This run uses the ASAP7 PDK with modified .lib files. The gates' delay, capacitance and power values were changed, so the results differ from those of the original ASAP7. The other PDK files (.lef, .gds, wire RC) are unchanged.

$ cat config.mk
export PLATFORM = asap7
export DESIGN_NAME = airlock_request_arbiter
export DESIGN_NICKNAME = d
export VERILOG_FILES = /design/src/rtl/airlock_request_arbiter.sv
export SDC_FILE = /design/constraint.sdc
export NUM_CORES = 1
export LEC_CHECK = 0
export BUFFER_PORTS_ARGS = -buffer_cell BUFx3_ASAP7_75t_R
export CORE_MARGIN = 0.5
export CORE_UTILIZATION = 55
export CORNER = TC
export CTS_CLUSTER_DIAMETER = 40
export DETAILED_ROUTE_END_ITERATION = 8
export GPL_TIMING_DRIVEN = 0
export PLACE_DENSITY_LB_ADDON = 0.2
export SYNTH_ARGS = -nofsm -noshare
export SYNTH_HDL_FRONTEND = slang
export SYNTH_SLANG_ARGS = --single-unit
export TC_NLDM_LIB_FILES = /design/modified/asap7sc7p5t_AO_RVT_TT_nldm_211120.lib /design/modified/asap7sc7p5t_INVBUF_RVT_TT_nldm_220122.lib /design/modified/asap7sc7p5t_OA_RVT_TT_nldm_211120.lib /design/modified/asap7sc7p5t_SIMPLE_RVT_TT_nldm_211120.lib /design/modified/asap7sc7p5t_SEQ_RVT_TT_nldm_220123.lib
$ cat constraint.sdc
# times in ps, capacitances in fF
create_clock -name clk -period 480 [get_ports clk]
set_input_delay 0 -clock clk [delete_from_list [all_inputs] [get_ports clk]]
set_output_delay 0 -clock clk [all_outputs]
set_load 2 [all_outputs]
$ cat src/rtl/airlock_request_arbiter.sv
// Airlock request arbiter: grants one arrival or departure at a time, tracks bay
// occupancy and faults on a sequencer that never completes.
// Optional lifetime counters are built only when AIRLOCK_STATS_EN is defined.
// Without it, arriveCnt/departCnt are tied to 0.
module airlock_request_arbiter #(
  parameter int unsigned GARAGE_SIZE = 3,
  parameter int unsigned INIT_COUNT  = 0,
  parameter int unsigned TIMEOUT     = 200
) (
  input  logic       clk,
  input  logic       rst,
  input  logic       arriveReq,
  input  logic       departReq,
  input  logic       arriveDone,
  input  logic       departDone,
  input  logic       clearFault,
  output logic       arriving,
  output logic       departCtrl,
  output logic [2:0] garageFull,
  output logic       busy,
  output logic       fault,
  output logic [7:0] arriveCnt,
  output logic [7:0] departCnt
);

  typedef enum logic [2:0] {
    StIdle,
    StArrive,
    StDepartStart,
    StDepartWait,
    StFault
  } state_e;

  localparam logic [2:0] SizeW    = 3'(GARAGE_SIZE);
  localparam logic [2:0] InitW    = 3'(INIT_COUNT);
  localparam logic [8:0] TimeoutW = 9'(TIMEOUT);

  state_e     state_q, state_d;
  logic [2:0] full_q, full_d;
  logic [7:0] cnt_q, cnt_d;
  // 1 = the last granted operation was a departure, so arrival wins the next tie.
  logic       last_dep_q, last_dep_d;
  logic       arriving_q, arriving_d;
  logic       depart_q, depart_d;
  logic       busy_q, busy_d;
  logic       fault_q, fault_d;
  logic       arrival_ok, depart_ok;
  logic       expired;

  // Next-state, occupancy, timeout and registered-output decode.
  always_comb begin
    state_d    = state_q;
    full_d     = full_q;
    cnt_d      = cnt_q;
    last_dep_d = last_dep_q;
    arrival_ok = arriveReq && (full_q < SizeW);
    depart_ok  = departReq && (full_q != 3'd0);
    // Expires on the cycle the incremented count would reach TIMEOUT.
    expired    = (({1'b0, cnt_q} + 9'd1) == TimeoutW);

    unique case (state_q)
      StIdle: begin
        if (arrival_ok && (!depart_ok || last_dep_q)) begin
          state_d    = StArrive;
          cnt_d      = '0;
          last_dep_d = 1'b0;
        end else if (depart_ok) begin
          state_d    = StDepartStart;
          cnt_d      = '0;
          last_dep_d = 1'b1;
        end
      end
      StArrive: begin
        cnt_d = cnt_q + 8'd1;
        // A done pulse on the expiry cycle still counts as completion.
        if (arriveDone) begin
          state_d = StIdle;
          if (full_q < SizeW) full_d = full_q + 3'd1;
        end else if (expired) begin
          state_d = StFault;
        end
      end
      StDepartStart: begin
        state_d = StDepartWait;
      end
      StDepartWait: begin
        cnt_d = cnt_q + 8'd1;
        if (departDone) begin
          state_d = StIdle;
          if (full_q != 3'd0) full_d = full_q - 3'd1;
        end else if (expired) begin
          state_d = StFault;
        end
      end
      StFault: begin
        if (clearFault) state_d = StIdle;
      end
      default: state_d = StIdle;
    endcase

    arriving_d = (state_d == StArrive);
    depart_d   = (state_d == StDepartStart);
    busy_d     = (state_d != StIdle);
    fault_d    = (state_d == StFault);
  end

  // State, occupancy and output registers; reset abandons any operation.
  always_ff @(posedge clk or negedge rst) begin
    if (!rst) begin
      state_q    <= StIdle;
      full_q     <= InitW;
      cnt_q      <= '0;
      last_dep_q <= 1'b1;
      arriving_q <= 1'b0;
      depart_q   <= 1'b0;
      busy_q     <= 1'b0;
      fault_q    <= 1'b0;
    end else begin
      state_q    <= state_d;
      full_q     <= full_d;
      cnt_q      <= cnt_d;
      last_dep_q <= last_dep_d;
      arriving_q <= arriving_d;
      depart_q   <= depart_d;
      busy_q     <= busy_d;
      fault_q    <= fault_d;
    end
  end

  assign arriving   = arriving_q;
  assign departCtrl = depart_q;
  assign garageFull = full_q;
  assign busy       = busy_q;
  assign fault      = fault_q;

`ifdef AIRLOCK_STATS_EN
  logic [7:0] arr_cnt_q, dep_cnt_q;
  logic       arr_evt, dep_evt;

  assign arr_evt = (state_q == StArrive) && arriveDone;
  assign dep_evt = (state_q == StDepartWait) && departDone;

  // Lifetime completion counters; wrap 255 -> 0.
  always_ff @(posedge clk or negedge rst) begin
    if (!rst) begin
      arr_cnt_q <= '0;
      dep_cnt_q <= '0;
    end else begin
      if (arr_evt) arr_cnt_q <= arr_cnt_q + 8'd1;
      if (dep_evt) dep_cnt_q <= dep_cnt_q + 8'd1;
    end
  end

  assign arriveCnt = arr_cnt_q;
  assign departCnt = dep_cnt_q;
`else
  assign arriveCnt = '0;
  assign departCnt = '0;
`endif

endmodule

$ cat asap7_excerpts/config.mk
# From asap7/config.mk (excerpt)
# The design's config.mk overrides what is set with ?=.
export DONT_USE_CELLS          = *x1p*_ASAP7* *xp*_ASAP7*
export DONT_USE_CELLS          += SDF* ICG*
export MIN_ROUTING_LAYER       ?= M2
export MIN_CLK_ROUTING_LAYER   ?= M4
export MAX_ROUTING_LAYER       ?= M7
$ cat asap7_excerpts/tech.lef
# From asap7/lef/asap7_tech_1x_201209.lef (excerpt)
LAYER M1
  TYPE ROUTING ;
  DIRECTION VERTICAL ;
  PITCH 0.036 ;
  WIDTH 0.018 ;
END M1
LAYER M2
  TYPE ROUTING ;
  DIRECTION HORIZONTAL ;
  WIDTH 0.018 ;
  PITCH 0.045 0.036 ;
END M2
LAYER M3
  TYPE ROUTING ;
  DIRECTION VERTICAL ;
  PITCH 0.036 ;
  WIDTH 0.018 ;
END M3
LAYER M4
  TYPE ROUTING ;
  DIRECTION HORIZONTAL ;
  PITCH 0.048 ;
  WIDTH 0.024 ;
END M4
LAYER M5
  TYPE ROUTING ;
  DIRECTION VERTICAL ;
  PITCH 0.048 ;
  WIDTH 0.024 ;
END M5
LAYER M6
  TYPE ROUTING ;
  DIRECTION HORIZONTAL ;
  PITCH 0.064 ;
  WIDTH 0.032 ;
END M6
LAYER M7
  TYPE ROUTING ;
  DIRECTION VERTICAL ;
  PITCH 0.064 ;
  WIDTH 0.032 ;
  TYPE ROUTING ;
  DIRECTION VERTICAL ;
END M7
# From asap7/lef/asap7sc7p5t_28_R_1x_220121a.lef (excerpt)
SITE asap7sc7p5t
  CLASS CORE ;
  SIZE 0.054 BY 0.270 ;
END asap7sc7p5t
$ cat asap7_excerpts/setRC.tcl
# From asap7/setRC.tcl (excerpt)
# kohm/um and fF/um, for estimates until the routed wires are extracted.
set_layer_rc -layer M2 -resistance 4.62311E-02 -capacitance 1.84542E-01
set_layer_rc -layer M3 -resistance 3.63251E-02 -capacitance 1.53955E-01
set_layer_rc -layer M4 -resistance 2.03083E-02 -capacitance 1.89434E-01
set_layer_rc -layer M5 -resistance 1.93005E-02 -capacitance 1.71593E-01
set_layer_rc -layer M6 -resistance 1.18619E-02 -capacitance 1.76146E-01
set_layer_rc -layer M7 -resistance 1.25311E-02 -capacitance 1.47030E-01
set_wire_rc -signal -resistance 3.23151E-02 -capacitance 1.73323E-01
set_wire_rc -clock -resistance 5.13971E-02 -capacitance 1.44549E-01
$ cat asap7_excerpts/modified/cells.lib
/* modified .lib: these are not the original PDK's values */
/* An excerpt, not the whole library; the values are the modified ones that the flow read. It holds,
   for a selection of cell families, the type with the most instances after synthesis of the first
   run. Some cells of the worst setup path after synthesis of the first run are included. Some of
   that path's arcs have their delay table, with only the index points near the path's slews and
   loads. Further tables are examples, with their first few index points only. All files have the
   units and conditions of the first. Other cells, attributes and tables are omitted. */
/* /design/modified/asap7sc7p5t_AO_RVT_TT_nldm_211120.lib (modified) */
library (asap7sc7p5t_AO_RVT_TT_nldm_211120) {
  delay_model : table_lookup;
  capacitive_load_unit (1,ff);
  leakage_power_unit : "1pW";
  time_unit : "1ps";
  voltage_unit : "1V";
  nom_voltage : 0.7;
  lu_table_template (delay_template_7x7_x1) {
    variable_1 : input_net_transition;
    variable_2 : total_output_net_capacitance;
  }
  cell (AO21x1_ASAP7_75t_R) {
    area : 0.08748;
    leakage_power () {
      value : 71.5865;
    }
    pin (Y) {
      direction : output;
      function : "(A1 * A2) + (B)";
      max_capacitance : 46.08;
    }
    pin (A1) {
      direction : input;
      capacitance : 0.656109;
    }
    pin (A2) {
      direction : input;
      capacitance : 0.672624;
    }
    pin (B) {
      direction : input;
      capacitance : 0.67347;
    }
  }
  cell (AOI21x1_ASAP7_75t_R) {
    area : 0.11664;
    pin (Y) {
      direction : output;
      function : "(!A1 * !B) + (!A2 * !B)";
      max_capacitance : 23.04;
      timing () {
        related_pin : "A2";
        timing_sense : negative_unate;
        timing_type : combinational;
        cell_rise (delay_template_7x7_x1) {
          index_1 ("20, 40");
          index_2 ("1.44, 2.88, 5.76");
          values ( \
            "22.1489, 29.4342, 43.8532", \
            "27.5494, 35.9121, 50.7238" \
          );
        }
      }
    }
    pin (A1) {
      direction : input;
      capacitance : 1.31277;
    }
    pin (A2) {
      direction : input;
      capacitance : 1.13668;
    }
    pin (B) {
      direction : input;
      capacitance : 1.33856;
    }
  }
}
/* /design/modified/asap7sc7p5t_INVBUF_RVT_TT_nldm_220122.lib (modified) */
library (asap7sc7p5t_INVBUF_RVT_TT_nldm_211120) {
  lu_table_template (delay_template_7x7_x1) {
    variable_1 : input_net_transition;
    variable_2 : total_output_net_capacitance;
  }
  power_lut_template (power_template_7x7_x1) {
    variable_1 : input_transition_time;
    variable_2 : total_output_net_capacitance;
  }
  cell (BUFx2_ASAP7_75t_R) {
    area : 0.0729;
    leakage_power () {
      value : 110.505;
    }
    pin (Y) {
      direction : output;
      function : "A";
      max_capacitance : 92.16;
      internal_power () {
        related_pin : "A";
        rise_power (power_template_7x7_x1) {
          index_1 ("5, 10");
          index_2 ("1.44, 2.88");
          values ( \
            "0.0973241, 0.101978", \
            "0.0952829, 0.0995506" \
          );
        }
      }
    }
    pin (A) {
      direction : input;
      capacitance : 0.65182;
    }
  }
  cell (BUFx4f_ASAP7_75t_R) {
    area : 0.11664;
    pin (Y) {
      direction : output;
      function : "A";
      max_capacitance : 184.32;
      timing () {
        related_pin : "A";
        timing_sense : positive_unate;
        timing_type : combinational;
        cell_fall (delay_template_7x7_x1) {
          index_1 ("40, 80");
          index_2 ("2.88, 5.76, 11.52");
          values ( \
            "28.2738, 31.3147, 36.4617", \
            "36.5275, 39.7793, 45.0824" \
          );
        }
      }
    }
    pin (A) {
      direction : input;
      capacitance : 1.22511;
    }
  }
  cell (INVx1_ASAP7_75t_R) {
    area : 0.04374;
    leakage_power () {
      value : 24.0446;
    }
    pin (Y) {
      direction : output;
      function : "!A";
      max_capacitance : 46.08;
      timing () {
        related_pin : "A";
        timing_sense : negative_unate;
        timing_type : combinational;
        cell_rise (delay_template_7x7_x1) {
          index_1 ("5, 10");
          index_2 ("0.72, 1.44");
          values ( \
            "7.80508, 11.1206", \
            "9.83028, 13.126" \
          );
        }
      }
      internal_power () {
        related_pin : "A";
        rise_power (power_template_7x7_x1) {
          index_1 ("5, 10, 20");
          index_2 ("0.72, 1.44");
          values ( \
            "0.065651, 0.0673688", \
            "0.062768, 0.0643885", \
            "0.0617571, 0.0627815" \
          );
        }
      }
    }
    pin (A) {
      direction : input;
      capacitance : 0.588932;
    }
  }
}
/* /design/modified/asap7sc7p5t_OA_RVT_TT_nldm_211120.lib (modified) */
library (asap7sc7p5t_OA_RVT_TT_nldm_211120) {
  lu_table_template (delay_template_7x7_x1) {
    variable_1 : input_net_transition;
    variable_2 : total_output_net_capacitance;
  }
  cell (OA21x2_ASAP7_75t_R) {
    area : 0.10206;
    pin (Y) {
      direction : output;
      function : "(A1 * B) + (A2 * B)";
      max_capacitance : 92.16;
      timing () {
        related_pin : "A1";
        timing_sense : positive_unate;
        timing_type : combinational;
        cell_rise (delay_template_7x7_x1) {
          index_1 ("40, 80");
          index_2 ("1.44, 2.88");
          values ( \
            "50.9015, 56.892", \
            "63.3287, 69.4802" \
          );
        }
      }
    }
    pin (A1) {
      direction : input;
      capacitance : 0.676714;
    }
    pin (A2) {
      direction : input;
      capacitance : 0.713567;
    }
    pin (B) {
      direction : input;
      capacitance : 0.698638;
    }
  }
  cell (OAI21x1_ASAP7_75t_R) {
    area : 0.11664;
    leakage_power () {
      value : 98.0595;
    }
    pin (Y) {
      direction : output;
      function : "(!A1 * !A2) + (!B)";
      max_capacitance : 46.08;
    }
    pin (A1) {
      direction : input;
      capacitance : 1.35713;
    }
    pin (A2) {
      direction : input;
      capacitance : 1.16205;
    }
    pin (B) {
      direction : input;
      capacitance : 1.52584;
    }
  }
}
/* /design/modified/asap7sc7p5t_SIMPLE_RVT_TT_nldm_211120.lib (modified) */
library (asap7sc7p5t_SIMPLE_RVT_TT_nldm_211120) {
  lu_table_template (delay_template_7x7_x1) {
    variable_1 : input_net_transition;
    variable_2 : total_output_net_capacitance;
  }
  cell (AND3x1_ASAP7_75t_R) {
    area : 0.08748;
    leakage_power () {
      value : 46.3496;
    }
    pin (Y) {
      direction : output;
      function : "(A * B * C)";
      max_capacitance : 46.08;
      timing () {
        related_pin : "A";
        timing_sense : positive_unate;
        timing_type : combinational;
        cell_rise (delay_template_7x7_x1) {
          index_1 ("5, 10");
          index_2 ("0.72, 1.44, 2.88");
          values ( \
            "37.4545, 43.9224, 54.9837", \
            "39.6703, 46.2191, 57.1533" \
          );
        }
      }
    }
    pin (A) {
      direction : input;
      capacitance : 0.813862;
    }
    pin (B) {
      direction : input;
      capacitance : 0.763161;
    }
    pin (C) {
      direction : input;
      capacitance : 0.76216;
    }
  }
  cell (MAJx2_ASAP7_75t_R) {
    area : 0.13122;
    leakage_power () {
      value : 98.3205;
    }
    pin (Y) {
      direction : output;
      function : "(A * B) + (A * C) + (B * C)";
      max_capacitance : 92.16;
      timing () {
        related_pin : "A";
        timing_sense : positive_unate;
        timing_type : combinational;
        cell_rise (delay_template_7x7_x1) {
          index_1 ("5, 10");
          index_2 ("1.44, 2.88, 5.76");
          values ( \
            "22.8968, 26.9598, 33.8584", \
            "24.4554, 28.5103, 35.4086" \
          );
        }
      }
    }
    pin (A) {
      direction : input;
      capacitance : 0.764951;
    }
    pin (B) {
      direction : input;
      capacitance : 1.44347;
    }
    pin (C) {
      direction : input;
      capacitance : 1.22753;
    }
  }
  cell (NAND2x1_ASAP7_75t_R) {
    area : 0.08748;
    leakage_power () {
      value : 42.8807;
    }
    pin (Y) {
      direction : output;
      function : "(!A) + (!B)";
      max_capacitance : 46.08;
    }
    pin (A) {
      direction : input;
      capacitance : 1.02979;
    }
    pin (B) {
      direction : input;
      capacitance : 1.02994;
    }
  }
  cell (NAND3x1_ASAP7_75t_R) {
    area : 0.16038;
    pin (Y) {
      direction : output;
      function : "(!A) + (!B) + (!C)";
      max_capacitance : 46.08;
      timing () {
        related_pin : "A";
        timing_sense : negative_unate;
        timing_type : combinational;
        cell_rise (delay_template_7x7_x1) {
          index_1 ("20, 40");
          index_2 ("2.88, 5.76, 11.52");
          values ( \
            "42.5842, 63.4903, 104.31", \
            "55.6699, 76.3727, 117.448" \
          );
        }
      }
    }
    pin (A) {
      direction : input;
      capacitance : 1.34532;
    }
    pin (B) {
      direction : input;
      capacitance : 1.31074;
    }
    pin (C) {
      direction : input;
      capacitance : 1.25632;
    }
  }
  cell (NOR2x1_ASAP7_75t_R) {
    area : 0.08748;
    leakage_power () {
      value : 37.7489;
    }
    pin (Y) {
      direction : output;
      function : "(!A * !B)";
      max_capacitance : 46.08;
      timing () {
        related_pin : "B";
        timing_sense : negative_unate;
        timing_type : combinational;
        cell_fall (delay_template_7x7_x1) {
          index_1 ("40, 80, 160");
          index_2 ("1.44, 2.88");
          values ( \
            "18.9872, 25.4182", \
            "25.1817, 34.0513", \
            "33.8059, 45.8729" \
          );
        }
      }
    }
    pin (A) {
      direction : input;
      capacitance : 1.23167;
    }
    pin (B) {
      direction : input;
      capacitance : 1.25113;
    }
  }
  cell (OR5x1_ASAP7_75t_R) {
    area : 0.11664;
    leakage_power () {
      value : 49.1661;
    }
    pin (Y) {
      direction : output;
      function : "(A) + (B) + (C) + (D) + (E)";
      max_capacitance : 46.08;
      timing () {
        related_pin : "A";
        timing_sense : positive_unate;
        timing_type : combinational;
        cell_rise (delay_template_7x7_x1) {
          index_1 ("5, 10");
          index_2 ("0.72, 1.44, 2.88");
          values ( \
            "16.8721, 20.1736, 26.2368", \
            "18.6384, 21.9137, 27.9591" \
          );
        }
      }
    }
    pin (A) {
      direction : input;
      capacitance : 0.656159;
    }
    pin (B) {
      direction : input;
      capacitance : 0.596477;
    }
    pin (C) {
      direction : input;
      capacitance : 0.594368;
    }
    pin (D) {
      direction : input;
      capacitance : 0.595168;
    }
    pin (E) {
      direction : input;
      capacitance : 0.642549;
    }
  }
  cell (TIEHIx1_ASAP7_75t_R) {
    area : 0.04374;
    leakage_power () {
      value : 0.780381;
    }
    pin (H) {
      direction : output;
      function : "1";
    }
  }
}
/* /design/modified/asap7sc7p5t_SEQ_RVT_TT_nldm_220123.lib (modified) */
library (asap7sc7p5t_SEQ_RVT_TT_nldm_220123) {
  lu_table_template (delay_template_7x7) {
    variable_1 : input_net_transition;
    variable_2 : total_output_net_capacitance;
  }
  power_lut_template (passive_power_template_7x1) {
    variable_1 : input_transition_time;
  }
  cell (DFFASRHQNx1_ASAP7_75t_R) {
    area : 0.37908;
    leakage_power () {
      value : 184.675;
    }
    pin (QN) {
      direction : output;
      function : "IQN";
      max_capacitance : 46.08;
      timing () {
        related_pin : "CLK";
        timing_sense : non_unate;
        timing_type : rising_edge;
        cell_fall (delay_template_7x7) {
          index_1 ("5, 10");
          index_2 ("1.44, 2.88, 5.76, 11.52");
          values ( \
            "96.5008, 111.579, 133.871, 169.752", \
            "99.3641, 114.449, 136.742, 172.63" \
          );
        }
      }
    }
    pin (CLK) {
      direction : input;
      capacitance : 0.444383;
      internal_power () {
        when : "(!D * !RESETN * !SETN * !QN)";
        rise_power (passive_power_template_7x1) {
          index_1 ("5, 10");
          values ( \
            "0.226962, 0.224492" \
          );
        }
      }
    }
    pin (D) {
      direction : input;
      capacitance : 0.539212;
    }
    pin (RESETN) {
      direction : input;
      capacitance : 0.710198;
    }
    pin (SETN) {
      direction : input;
      capacitance : 1.03627;
    }
    ff (IQN,IQNN) {
      clear : "!SETN";
      clocked_on : "CLK";
      next_state : "!D";
      preset : "!RESETN";
    }
  }
}
Results with the modified .lib:
# == Yosys cells after proc, flatten, opt, wreduce, memory -nomap -nowiden ==
# Index checks and enable logic that the tools add are counted.
# totals
ff_bits,19
# classes
add_sub_neg,4
magnitude_cmp,1
eq_ne,13
mux,17
reduce_logical,15
# ops
op,count
two-way mux 3 bit,10
two-way mux 8 bit,2
one-hot mux 8 bit (2 select lines),1
one-hot mux 3 bit (5 select lines),1
adder 8 x 1 -> 9 bit (second input constant),1
equality test 3 x 2 -> 1 bit (second input constant),3
equality test 9 x 8 -> 1 bit (second input constant),1
adder 8 x 1 -> 8 bit (second input constant),1
!= test 2 bit (second input constant),4
equality test 3 x 1 -> 1 bit (second input constant),2
equality test 3 bit (second input constant),2
one-hot mux 3 bit (2 select lines),1
nonzero test 2 bit,3
nonzero test 3 bit,2
AND reduction 5 bit,1
AND reduction 2 bit,2
adder 3 x 1 -> 3 bit (second input constant),1
logical AND 1 bit,3
logical NOT 3 bit,1
less-than comparator 3 x 2 -> 1 bit (second input constant),1
!= test 3 bit (second input constant),1
subtractor 3 x 1 -> 3 bit (second input constant),1
two-way mux 1 bit,2
OR reduction 2 bit,1
2 further kinds,2

# == Depth between registers and ports, before layout ==
# Gate-level depths: netlist of the first run.
# logic_depth
depth_word,8
mapped_depth,6
ltp_nobuf,5

# == Least setup slack after synthesis of the first run ==
# Ideal clock, no wire load.
# synth_path
kind,reg-to-reg
from,"register, netlist name fault"
to,register cnt_q[3]
setup_ps,41.8
arrival_time_ps,334.5
slack_ps,103.7
stages_incl_launch_ff,6
n_path_buf,1
period_less_slack_ps,376.3
path_cell_list,DFFASRHQNx1 > BUFx4f > NAND3x1 > NOR2x1 > AOI21x1 > OA21x2
# synth_rtl
item,line_no,text
to (signal assigned),121,cnt_q <= cnt_d;
to (decl),40,"logic [7:0] cnt_q, cnt_d;"

# == Cells and area after synthesis of the first run, for the excerpt's cell types ==
# synth_cells_by_type
lib_cell,count,area_um2
INVx1,19,0.831
DFFASRHQNx1,18,6.823
BUFx2,17,1.239
AND3x1,9,0.787
NAND2x1,9,0.787
AO21x1,7,0.612
NOR2x1,7,0.612
AOI21x1,4,0.467
OAI21x1,3,0.350
MAJx2,2,0.262
BUFx4f,2,0.233
OR5x1,2,0.233
OA21x2,2,0.204
NAND3x1,1,0.160
TIEHIx1,1,0.044
other types (24),38,4.593
total,141,18.240

# == Cell delays on the worst setup path before layout of the first run ==
# Ideal clock, no wire load.
# synth_path_start
kind,reg-to-reg
launch_clock_arrival_ps,0.0
# synth_arcs
lib_cell,pins,edge_in_out,input_slew_ps,fanout,load_cap_fF,cell_delay_ps
DFFASRHQNx1,CLK -> QN,rise -> fall,0.0,3,3.42,112.9
BUFx4f,A -> Y,fall -> fall,69.0,10,8.57,40.0
NAND3x1,A -> Y,fall -> rise,20.2,5,3.83,49.6
NOR2x1,B -> Y,rise -> fall,83.0,2,2.29,30.8
AOI21x1,A2 -> Y,fall -> rise,33.3,8,5.16,45.4
OA21x2,A1 -> Y,rise -> rise,68.1,1,0.54,55.8
# synth_path_end
arrival_time_ps,334.5
required_ps,438.2
slack_ps,103.7

Results with the modified .lib:
==> reports/qor.csv, run 1 <==
stage;metric;value;unit
min_path;worst hold start;departReq;
clock_network;H-tree Lvls;1;
timing;setup tns final;0;ps
timing;Tmin final;410;ps
setup_path;FF-to-FF End;cnt_q[3]$_DFFE_PN0P_;
place;post-DP HPWL;243;µm
clock_network;CTS Buf Count;3;
yosys;compound-cell area share of the yosys netlist;0.193;
clock_network;Max Root-Sink Buffers;2;
setup_path;CP Launch Type;register;
timing;Achievable Freq;2440;MHz
flow_run;Max Cap Viol;0;
timing;Hold Vio Cnt, Final;0;
floorplanning;I/O Pins;30;
yosys;Post-Syn Area;18.2;µm²
timing;final worst-path cycle share;0.855;
power_and_ir_drop;Leakage;10.2;nW
routing;Final ANT Viol Nets;0;
finish;most frequent cells in the layout;BUFx2, INVx1, DFFASRHQNx1, TIEHIx1, TIELOx1;
yosys;Adder-Cell Fraction of Synth Area;0.0144;
setup_path;Worst Path Required;497;ps
clock_network;clock sink total;18;
min_path;Worst Hold Path EP;last_dep_q$_DFFE_PN1P_;
routing;routed vias;1364;
power_and_ir_drop;pwr/cell area;10300;nW/µm²
routing;Pre-Repair DR Iteration Count;3;
setup_path;setup slack, reg-to-reg;70;ps
floorplanning;Initial Utilization;0.567;
clock_network;CTS clock-pin slew for the worst setup and hold paths;29;ps
min_path;Min-Delay Path Class;in2reg;
setup_path;Reg2Reg Depth;5;
global_route;largest net degree at the start of global routing;19;
finish;Layout Nets;205;
routing;Post-route DRC;0;
yosys;yosys warns;1;
place;placed cells;228;
place;RePlAce Congestion;0.487;
timing;Worst Skew;3.89;ps
routing;initial DRC count;22;
finish;share of cells above drive strength 1;0.340;
global_route;GRT Total Usage;0.0898;
yosys;largest family of logic cells by synthesized area;simple AND/OR/NAND/NOR gates;
finish;FF+latch area;6.82;µm²
yosys;post-synthesis sequential area ratio;0.374;
clock_network;CTS Root Cell;BUFx2;
yosys;register bit total from synthesis;18;
run_status;outcome;complete, no violations;
floorplanning;core area;32.1;µm²
routing;Post-Route WL;305;µm
setup_path;crit end category;register;
routing;Wirelength per Cell;1.28;µm
finish;diode count;0;
timing;max_slew headroom;0.659;
power_and_ir_drop;Max VDD drop;4.82;mV
timing;Worst-Margin Slew;109;ps
finish;most common cell after layout, fill and taps aside;BUFx2;
floorplanning;chip width;6.76;µm
yosys;Async SR Flop Fraction;1.00;
finish;Multi-input gate area;8.44;µm²
routing;Via density;5.71;
min_path;hold path cells;4;
setup_path;reg2reg start;fault$_DFF_PN0_;
finish;fillcell total;188;
floorplanning;Core Rows;21;
floorplanning;Die Y;6.76;µm
setup_path;worst-path maximum fanout;10;
yosys;Most used DFF post-synth;DFFASRHQNx1;
yosys;Unique masters post-synth;39;
global_route;first-pass GRT wire length;507;µm
global_route;gr ovfl total;0;
global_route;vias in the first global route;1211;
place;Port Buffers;13;
clock_network;post-CTS setup buffers;0;
yosys;Cells after Synth;141;
floorplanning;die area;45.7;µm²
timing;Final setup viols;0;
yosys;xor and xnor area share after synthesis;0;
finish;Layout Area Growth over Synthesis;25.3;%
yosys;Syn Area/Cell;0.129;µm²
setup_path;critical path type;reg2reg;
setup_path;worst path arrival time;427;ps
clock_network;CTS tree;done;
timing;RSZ-0062 raised after global routing;no;
yosys;Simple-Gate Fraction of Synth Area;0.256;
finish;non-filler cells, final;239;
power_and_ir_drop;Power Total;0.236;mW
clock_network;Clock Latency Late Sink;45;ps
timing;Slew Viols, Final;0;
## how the worst max path moves through the flow
stage                    start              endpoint  slack, ps  cells past startpoint
4_1_cts        fault$_DFF_PN0_  cnt_q[3]$_DFFE_PN0P_         72                      5
6_report       fault$_DFF_PN0_  cnt_q[3]$_DFFE_PN0P_         70                      5
5_1_grt        fault$_DFF_PN0_  cnt_q[3]$_DFFE_PN0P_         56                      5
3_5_place_dp   fault$_DFF_PN0_  cnt_q[3]$_DFFE_PN0P_         70                      5
2_1_floorplan  fault$_DFF_PN0_  cnt_q[3]$_DFFE_PN0P_        104                      5
3_3_place_gp   fault$_DFF_PN0_  cnt_q[3]$_DFFE_PN0P_         74                      5
## Yosys cell counts, drive strengths merged (3+ instances only)
cell type	n	share of area
AOI21	4	0.026
NOR2	7	0.034
AND2	4	0.022
NAND2	9	0.043
DFFASRHQN	18	0.37
AND4	4	0.022
AO221	4	0.032
INV	23	0.060
OAI21	3	0.019
BUF	22	0.098
AO21	7	0.034
AND3	10	0.049
## state kept, by name (all words and copies together) (netlist names)
signal,count
state_q,2
cnt_q,8
fault,1
garageFull,3
departCtrl,1
busy,1
arriving,1
last_dep_q,1
## area by class of cell
type / instances / share of cell area
tap: 42 / 0.0536
multi-input combinational: 76 / 0.369
clock buffer: 4 / 0.0147
inverter: 23 / 0.0479
timing repair buffer: 20 / 0.0721
buffer: 22 / 0.0785
sequential: 18 / 0.299
tie: 34 / 0.0651
## what timing repair did
item,CTS,global route
hold endpoints to repair,19,1
gates resized for setup,0,0
hold buffers,6,1
## stage by stage
stage               cell area (µm²)  utilization  hold slack [ps]  setup slack [ps]
finish                         22.8        0.711             1.23              69.7
global route                   22.8        0.711             1.15              56.0
CTS                            22.8        0.708            0.864              71.6
detailed placement             22.0        0.684            -13.8              70.4
global placement               22.0        0.684            -14.2              74.0
floorplan                      19.6            -            -44.3               104
## layer usage
metal,part of all wire,vias to the layer above,global-route usage,routed length [µm]
M1,-,538,-,-
M2,0.38,734,0.213,115
M3,0.51,70,0.179,155
M4,0.075,22,0.0164,23
M5,0.033,0,0.0346,10
M6,0,0,0,0
M7,0,-,0,0
## power by group
part	internal [mW]	total, mW	switching (mW)
registers	0.0545	0.0717	0.0172
clock network	0.00620	0.0195	0.0133
logic	0.0481	0.144	0.0963
## worst max-delay path, cell delays in order, from the launching register on
cell and delay, ps:
DFFASRHQNx1 133, BUFx4f 43, NAND3x1 59, NOR2x1 33, AOI21x1 52, OA21x2 60
## logic make-up (layout without fill, tap and decap cells)
family                   after synthesis  count (layout)
AO/OA/AOI/OAI                         28              28
flip-flops                            18              18
other                                  2              34
AND/OR/NAND/NOR                       46              46
adder cells (fa/ha/maj)                2               2
buffers and inverters                 45              69
Note: power is estimated with default switching activity, not from simulation.
==> inputs of run 2 (changes only) <==
- clock period: 480 -> 390 ps (I/O delays scaled with it)
Results with the modified .lib:
==> run 2 against run 1 <==
Effect of this change:
- cell area is 0.96% higher
- critical path depth unchanged
- clock skew increased by 0.24 ps
- highest routed layer unchanged
- sequential share of layout area down 0.28 points
- worst hold slack lost 0.062 ps
- setup slack lost 58 ps
==> reports/qor.csv, run 2 (synthesis gave the netlist of run 1 again) <==
stage;metric;value;unit;change
finish;Util after Layout;0.717;;+0.00680
global_route;gr ovfl total;0;;unchanged
place;RePlAce Congestion;0.487;;unchanged
floorplanning;Initial Utilization;0.567;;unchanged
global_route;GRT M2 Usage;0.210;;-0.00276
clock_network;Clock Latency Late Sink;45;ps;about the same
routing;Via density;5.79;;+1.5%
floorplanning;Core Rows;21;;unchanged
timing;Achievable Freq;2650;MHz;+8.6%
timing;Worst Skew;4.14;ps;+0.241 ps
min_path;Min-Delay Path Class;in2reg;;
setup_path;crit end category;register;;
timing;Final setup viols;0;;unchanged
global_route;first-pass GRT wire length;507;µm;unchanged
global_route;vias in the first global route;1217;;+0.50%
clock_network;clock sink total;18;;unchanged
power_and_ir_drop;Clock Power Share;0.082;;about the same
power_and_ir_drop;Sw Share;0.540;;+0.00176
finish;max reg flops;8;;unchanged
global_route;largest net degree at the start of global routing;19;;unchanged
timing;RSZ-0062 raised after global routing;no;;
power_and_ir_drop;sw power;0.158;mW;+25%
setup_path;CP cell instances;BUFx6f > AND3x1 > AO32x1 > AOI21x1 > OA21x2;;
global_route;GRT Max-Usage Layer;M2;;
global_route;M4 Use GR;0.0164;;unchanged
setup_path;reg2reg start;state_q[1]$_DFF_PN0_;;
finish;Layout Nets;206;;+0.49%
power_and_ir_drop;sequential fraction of design power;0.301;;-0.003
routing;Post-Route WL;309;µm;+1.3%
setup_path;critical path type;reg2reg;;
floorplanning;die area;45.7;µm²;unchanged
place;post-DP HPWL;243;µm;unchanged
finish;Finished Cell Area;23.1;µm²;+0.96%
place;Port Buffers;13;;unchanged
finish;fillcell total;189;;+0.53%
clock_network;CTS clock-pin slew for the worst setup and hold paths;30;ps;about the same
run_status;outcome;complete, no violations;;
power_and_ir_drop;pwr/cell area;12700;nW/µm²;+23%
floorplanning;chip width;6.76;µm;unchanged
finish;Multi-input gate area;8.57;µm²;+1.6%
place;dpl ws;-19.6;ps;-90.0 ps
timing;max_slew headroom;0.658;;-0.00148
timing;Hold Vio Cnt, Final;0;;unchanged
finish;largest reg by FF count;cnt_q;;
finish;most frequent cells in the layout;BUFx2, INVx1, DFFASRHQNx1, TIEHIx1;;
global_route;M3 Use GR;0.181;;+0.00294
setup_path;crit path launch;state_q[1]$_DFF_PN0_;;
floorplanning;I/O Pins;30;;unchanged
timing;Setup WS post-layout;12.1;ps;-57.5 ps
setup_path;CP Launch Type;register;;
finish;most common cell after layout, fill and taps aside;BUFx2;;
timing;final worst-path cycle share;0.969;;+0.114
place;DP Area;22.0;µm²;unchanged
routing;Post-route DRC;0;;unchanged
clock_network;Max Root-Sink Buffers;2;;unchanged
finish;share of cells above drive strength 1;0.348;;+0.00838
setup_path;CP Buf/Inv Count;1;;unchanged
floorplanning;core area;32.1;µm²;unchanged
finish;FF+latch area;6.82;µm²;unchanged
global_route;GRT Total Usage;0.0900;;+0.000170
power_and_ir_drop;Power Total;0.293;mW;+24%
routing;Pre-Repair DR Iteration Count;2;;-1
power_and_ir_drop;Leakage;10.4;nW;+2.0%
setup_path;worst path arrival time;395;ps;-33 ps
routing;initial DRC count;17;;-23%
routing;Final ANT Viol Nets;0;;unchanged
power_and_ir_drop;Max VDD drop;5.94;mV;+23%
clock_network;CTS Root Cell;BUFx2;;
setup_path;worst-path maximum fanout;10;;unchanged
timing;Slew Viols, Final;0;;unchanged
timing;Worst-Margin Slew;109;ps;+0.474 ps
clock_network;H-tree Lvls;1;;unchanged
finish;Layout Area Growth over Synthesis;26.5;%;
floorplanning;Die Y;6.76;µm;unchanged
routing;routed vias;1390;;+1.9%
min_path;worst hold start;departReq;;
clock_network;CTS tree;done;;
setup_path;slowest stage delay, CP;114;ps;-19 ps
flow_run;Max Cap Viol;0;;unchanged
power_and_ir_drop;internal power;0.135;mW;+24%
finish;diode count;0;;unchanged
setup_path;Worst Path Required;407;ps;-90 ps
routing;Wirelength per Cell;1.29;µm;+0.89%
setup_path;CP delay by family, top;compound AO/OA/AOI/OAI gates;;
power_and_ir_drop;Combinational Power Share;0.617;;+0.004
timing;Tmin final;378;ps;-32.5 ps
setup_path;CP max stage cell;DFFASRHQNx1;;
clock_network;CTS Buf Count;3;;unchanged
## run 2: cell types whose count changed in the layout (fill, tap and decap cells not counted)
cell	change
BUFx3	+1
NAND3x1	-1
NAND3x2	+1
## run 2: path summary, 6_finish.rpt
| check | depth (start not counted) | end | slack [ps] |
|---|---|---|---|
| worst min register to register | 1 | last_dep_q$_DFFE_PN1P_ | 108 |
| worst max register to register | 5 | cnt_q[3]$_DFFE_PN0P_ | 12 |
| worst max-delay path | 5 | cnt_q[3]$_DFFE_PN0P_ | 12 |
| worst min-delay path | 4 | last_dep_q$_DFFE_PN1P_ | 1 |
| min in group asynchronous | 6 | garageFull[1]$_DFFE_PN0P_ | 5 |
| max in group asynchronous | 6 | last_dep_q$_DFFE_PN1P_ | 312 |
## run 2: area by class of cell
type	instances	area share
plain buffers	22	0.0777
inverters	23	0.0474
multi-input cells	76	0.372
clock buffers	4	0.0145
tie cells	34	0.0645
well taps	42	0.0531
flip-flops and latches	18	0.296
repair buffers	21	0.0752
## run 2: stage by stage
step	hold slack, ps	setup TNS, ps	cells
after floorplan	-44.3	0	173
after global placement	-14.2	-64.2	228
after detailed placement	-13.8	-76.8	228
after CTS	0.864	0	239
after global routing	1.15	0	240
final	1.17	0	240
## run 2: timing repair
item,in CTS,in global routing
resized for setup,1,0
setup buffers,1,0
hold endpoints to repair,19,1
hold buffers,6,1
setup endpoints to repair,6,0
## run 2: tightest hold or removal path, cell delays in order
cell,delay [ps]
BUFx3,16
AND3x2,31
INVx1,12
AOI22x1,14
## run 2: layer usage
metal | routed length (µm) | part of all wire | vias to the layer above
M2 | 115 | 0.37 | 743
M6 | 0 | 0 | 0
M3 | 158 | 0.51 | 86
M1 | - | - | 539
M7 | 0 | 0 | -
M4 | 24 | 0.078 | 22
M5 | 10 | 0.032 | 0
## run 2: power by group through the flow
stage	combinational, mW	sequential [mW]	clock [mW]
4_1_cts	0.180	0.0885	0.0245
5_1_grt	0.189	0.0898	0.0265
3_3_place_gp	0.174	0.0887	0
3_5_place_dp	0.176	0.0898	0
2_1_floorplan	0.152	0.0873	0
6_report	0.181	0.0883	0.0240
==> inputs of run 3 (changes only) <==
- BUFFER_PORTS_ARGS: -buffer_cell BUFx3_ASAP7_75t_R -> not set
- CORE_UTILIZATION: 55 -> 60
- DONT_BUFFER_PORTS: not set -> 1
- RECOVER_POWER: not set -> 50
Results with the modified .lib:
==> run 3 against run 2 <==
Effect of this change:
- the run now ends with hold timing unresolved
- cell area is 3.0% lower
- critical path depth decreased by 1
- global-route usage grew 1.1 points
- register-to-register slack about the same
- die area shrank 7.1%
- sequential cell count is the same
- setup slack got worse by 0.19 ps
- highest routed layer unchanged
- clock-buffer cell count unchanged
- clock power is 2% higher
- core utilization grew 4.2 points
==> reports/qor.csv, run 3 (synthesis gave the netlist of run 1 again) <==
stage;metric;value;unit;change
setup_path;Worst Path Required;408;ps;+2 ps
finish;Multi-input gate area;8.57;µm²;unchanged
timing;Hold Vio Cnt, Final;1;;+1
timing;Worst-Margin Slew;113;ps;+3.84 ps
place;Port Buffers;0;;-13
finish;fillcell total;165;;-13%
floorplanning;die area;42.4;µm²;-7.1%
timing;Setup WS post-layout;11.9;ps;-0.186 ps
floorplanning;chip width;6.51;µm;-3.6%
setup_path;worst path arrival time;396;ps;+2 ps
timing;Worst Skew;4.45;ps;+0.317 ps
clock_network;Max Root-Sink Buffers;2;;unchanged
floorplanning;Initial Utilization;0.619;;+0.0520
routing;Post-Route WL;315;µm;+1.9%
routing;routed vias;1342;;-3.5%
timing;Hold Slack;-0.524;ps;-1.70 ps
routing;Via density;5.78;;-0.12%
timing;Achievable Freq;2650;MHz;about the same
routing;initial DRC count;24;;+7
routing;Final ANT Viol Nets;0;;unchanged
power_and_ir_drop;Power Total;0.288;mW;-1.6%
floorplanning;Die Y;6.51;µm;-3.6%
global_route;gr ovfl total;0;;unchanged
min_path;Min-Delay Path Class;in2reg;;
setup_path;critical path type;reg2reg;;
power_and_ir_drop;pwr/cell area;12900;nW/µm²;+1.5%
finish;diode count;0;;unchanged
run_status;outcome;complete, but fails checks;;
place;RePlAce Congestion;0.492;;+0.92%
finish;most common cell after layout, fill and taps aside;BUFx2;;
timing;Final setup viols;0;;unchanged
floorplanning;core area;29.5;µm²;-8.4%
floorplanning;I/O Pins;30;;unchanged
global_route;GRT Total Usage;0.101;;+0.0113
finish;Layout Nets;200;;-2.9%
setup_path;slowest stage delay, CP;120;ps;+6 ps
finish;Layout Area Growth over Synthesis;22.7;%;
setup_path;crit end category;register;;
finish;most frequent cells in the layout;BUFx2, INVx1, DFFASRHQNx1, TIEHIx1, TIELOx1;;
timing;final worst-path cycle share;0.969;;about the same
clock_network;CTS Root Cell;BUFx2;;
timing;max_slew headroom;0.646;;-0.0120
run_status;failing checks;hold timing;;
power_and_ir_drop;Leakage;9.63;nW;-7.9%
finish;FF+latch area;6.82;µm²;unchanged
power_and_ir_drop;Max VDD drop;5.35;mV;-10%
clock_network;H-tree Lvls;1;;unchanged
routing;Pre-Repair DR Iteration Count;2;;unchanged
timing;Tmin final;378;ps;+0.186 ps
clock_network;CTS clock-pin slew for the worst setup and hold paths;31;ps;about the same
setup_path;CP Launch Type;register;;
global_route;first-pass GRT wire length;544;µm;+7.3%
timing;RSZ-0062 raised after global routing;no;;
finish;Finished Cell Area;22.4;µm²;-3.0%
global_route;largest net degree at the start of global routing;19;;unchanged
finish;share of cells above drive strength 1;0.328;;-0.0204
finish;largest reg by FF count;cnt_q;;
routing;Wirelength per Cell;1.36;µm;+5.5%
flow_run;Max Cap Viol;0;;unchanged
place;dpl ws;-24.3;ps;-4.67 ps
clock_network;clock sink total;18;;unchanged
floorplanning;Core Rows;20;;-4.8%
routing;Post-route DRC;0;;unchanged
global_route;vias in the first global route;1252;;+2.9%
timing;Slew Viols, Final;0;;unchanged
place;post-DP HPWL;235;µm;-3.0%
clock_network;Clock Latency Late Sink;45;ps;about the same
finish;max reg flops;8;;unchanged
clock_network;CTS Buf Count;3;;unchanged
place;DP Area;20.8;µm²;-5.4%
setup_path;worst-path maximum fanout;10;;unchanged
clock_network;CTS tree;done;;
setup_path;CP cell instances;BUFx4f > NAND2x1 > OA31x2 > OA22x2;;
setup_path;CP max stage cell;DFFASRHQNx1;;
run 3: cell count changes in the layout (fill, tap and decap cells not counted), sizes merged:
cell and change:
BUF -6
run 3: critical path: cells and delay by family, from the launching register on:
| family | cells | cell delay (ps) |
|---|---|---|
| DFF | 1 | 120 |
| buffers and inverters | 1 | 40 |
| and+or+nand+nor | 1 | 69 |
| AOI/OAI and AO/OA | 2 | 120 |
run 3: final cells by class:
class | count | area share
plain buffers | 22 | 0.0801
clock buffers | 4 | 0.0150
inverters | 23 | 0.0489
multi-input cells | 76 | 0.383
flip-flops and latches | 18 | 0.305
well taps | 40 | 0.0521
tie cells | 34 | 0.0664
repair buffers | 15 | 0.0495
run 3: report_power, final:
part,internal [mW],switching [mW],total [mW],leakage (nW)
Sequential,0.0670,0.0212,0.0882,1.88
Combinational,0.0566,0.119,0.176,7.46
Clock,0.00763,0.0168,0.0245,0.290
run 3: repair_timing:
| item | in CTS | in global routing |
|---|---|---|
| hold endpoints to repair | 23 | 0 |
| resized for setup | 1 | 0 |
| setup buffers | 1 | 0 |
| hold buffers | 14 | 0 |
| endpoints found under the setup margin | 8 | 0 |
run 3: per-layer routing:
metal | wire length (µm) | vias to the layer above | global-route usage
M5 | 14 | 0 | 0.0412
M3 | 158 | 97 | 0.202
M2 | 105 | 697 | 0.235
M1 | - | 527 | -
M7 | 0 | - | 0
M4 | 37 | 21 | 0.0220
M6 | 0 | 0 | 0
run 3: per-stage QoR:
step / util / setup TNS (ps) / std cells
floorplan: - / 0 / 173
global placement: 0.706 / -84.7 / 213
detailed placement: 0.706 / -113 / 213
CTS: 0.760 / 0 / 232
global route: 0.760 / 0 / 232
finish: 0.760 / 0 / 232
run 3: path summary, 6_finish.rpt:
kind,start,end,slack [ps],cells after the start
hold / removal,arriveReq,last_dep_q$_DFFE_PN1P_,-0.5,4
setup reg to reg,fault$_DFF_PN0_,garageFull[0]$_DFFE_PN0P_,12,4
max in group asynchronous,rst,last_dep_q$_DFFE_PN1P_,311,6
min in group asynchronous,rst,cnt_q[0]$_DFFE_PN0P_,11,6
hold reg to reg,garageFull[2]$_DFFE_PN0P_,garageFull[2]$_DFFE_PN0P_,112,2
setup / recovery,fault$_DFF_PN0_,garageFull[0]$_DFFE_PN0P_,12,4
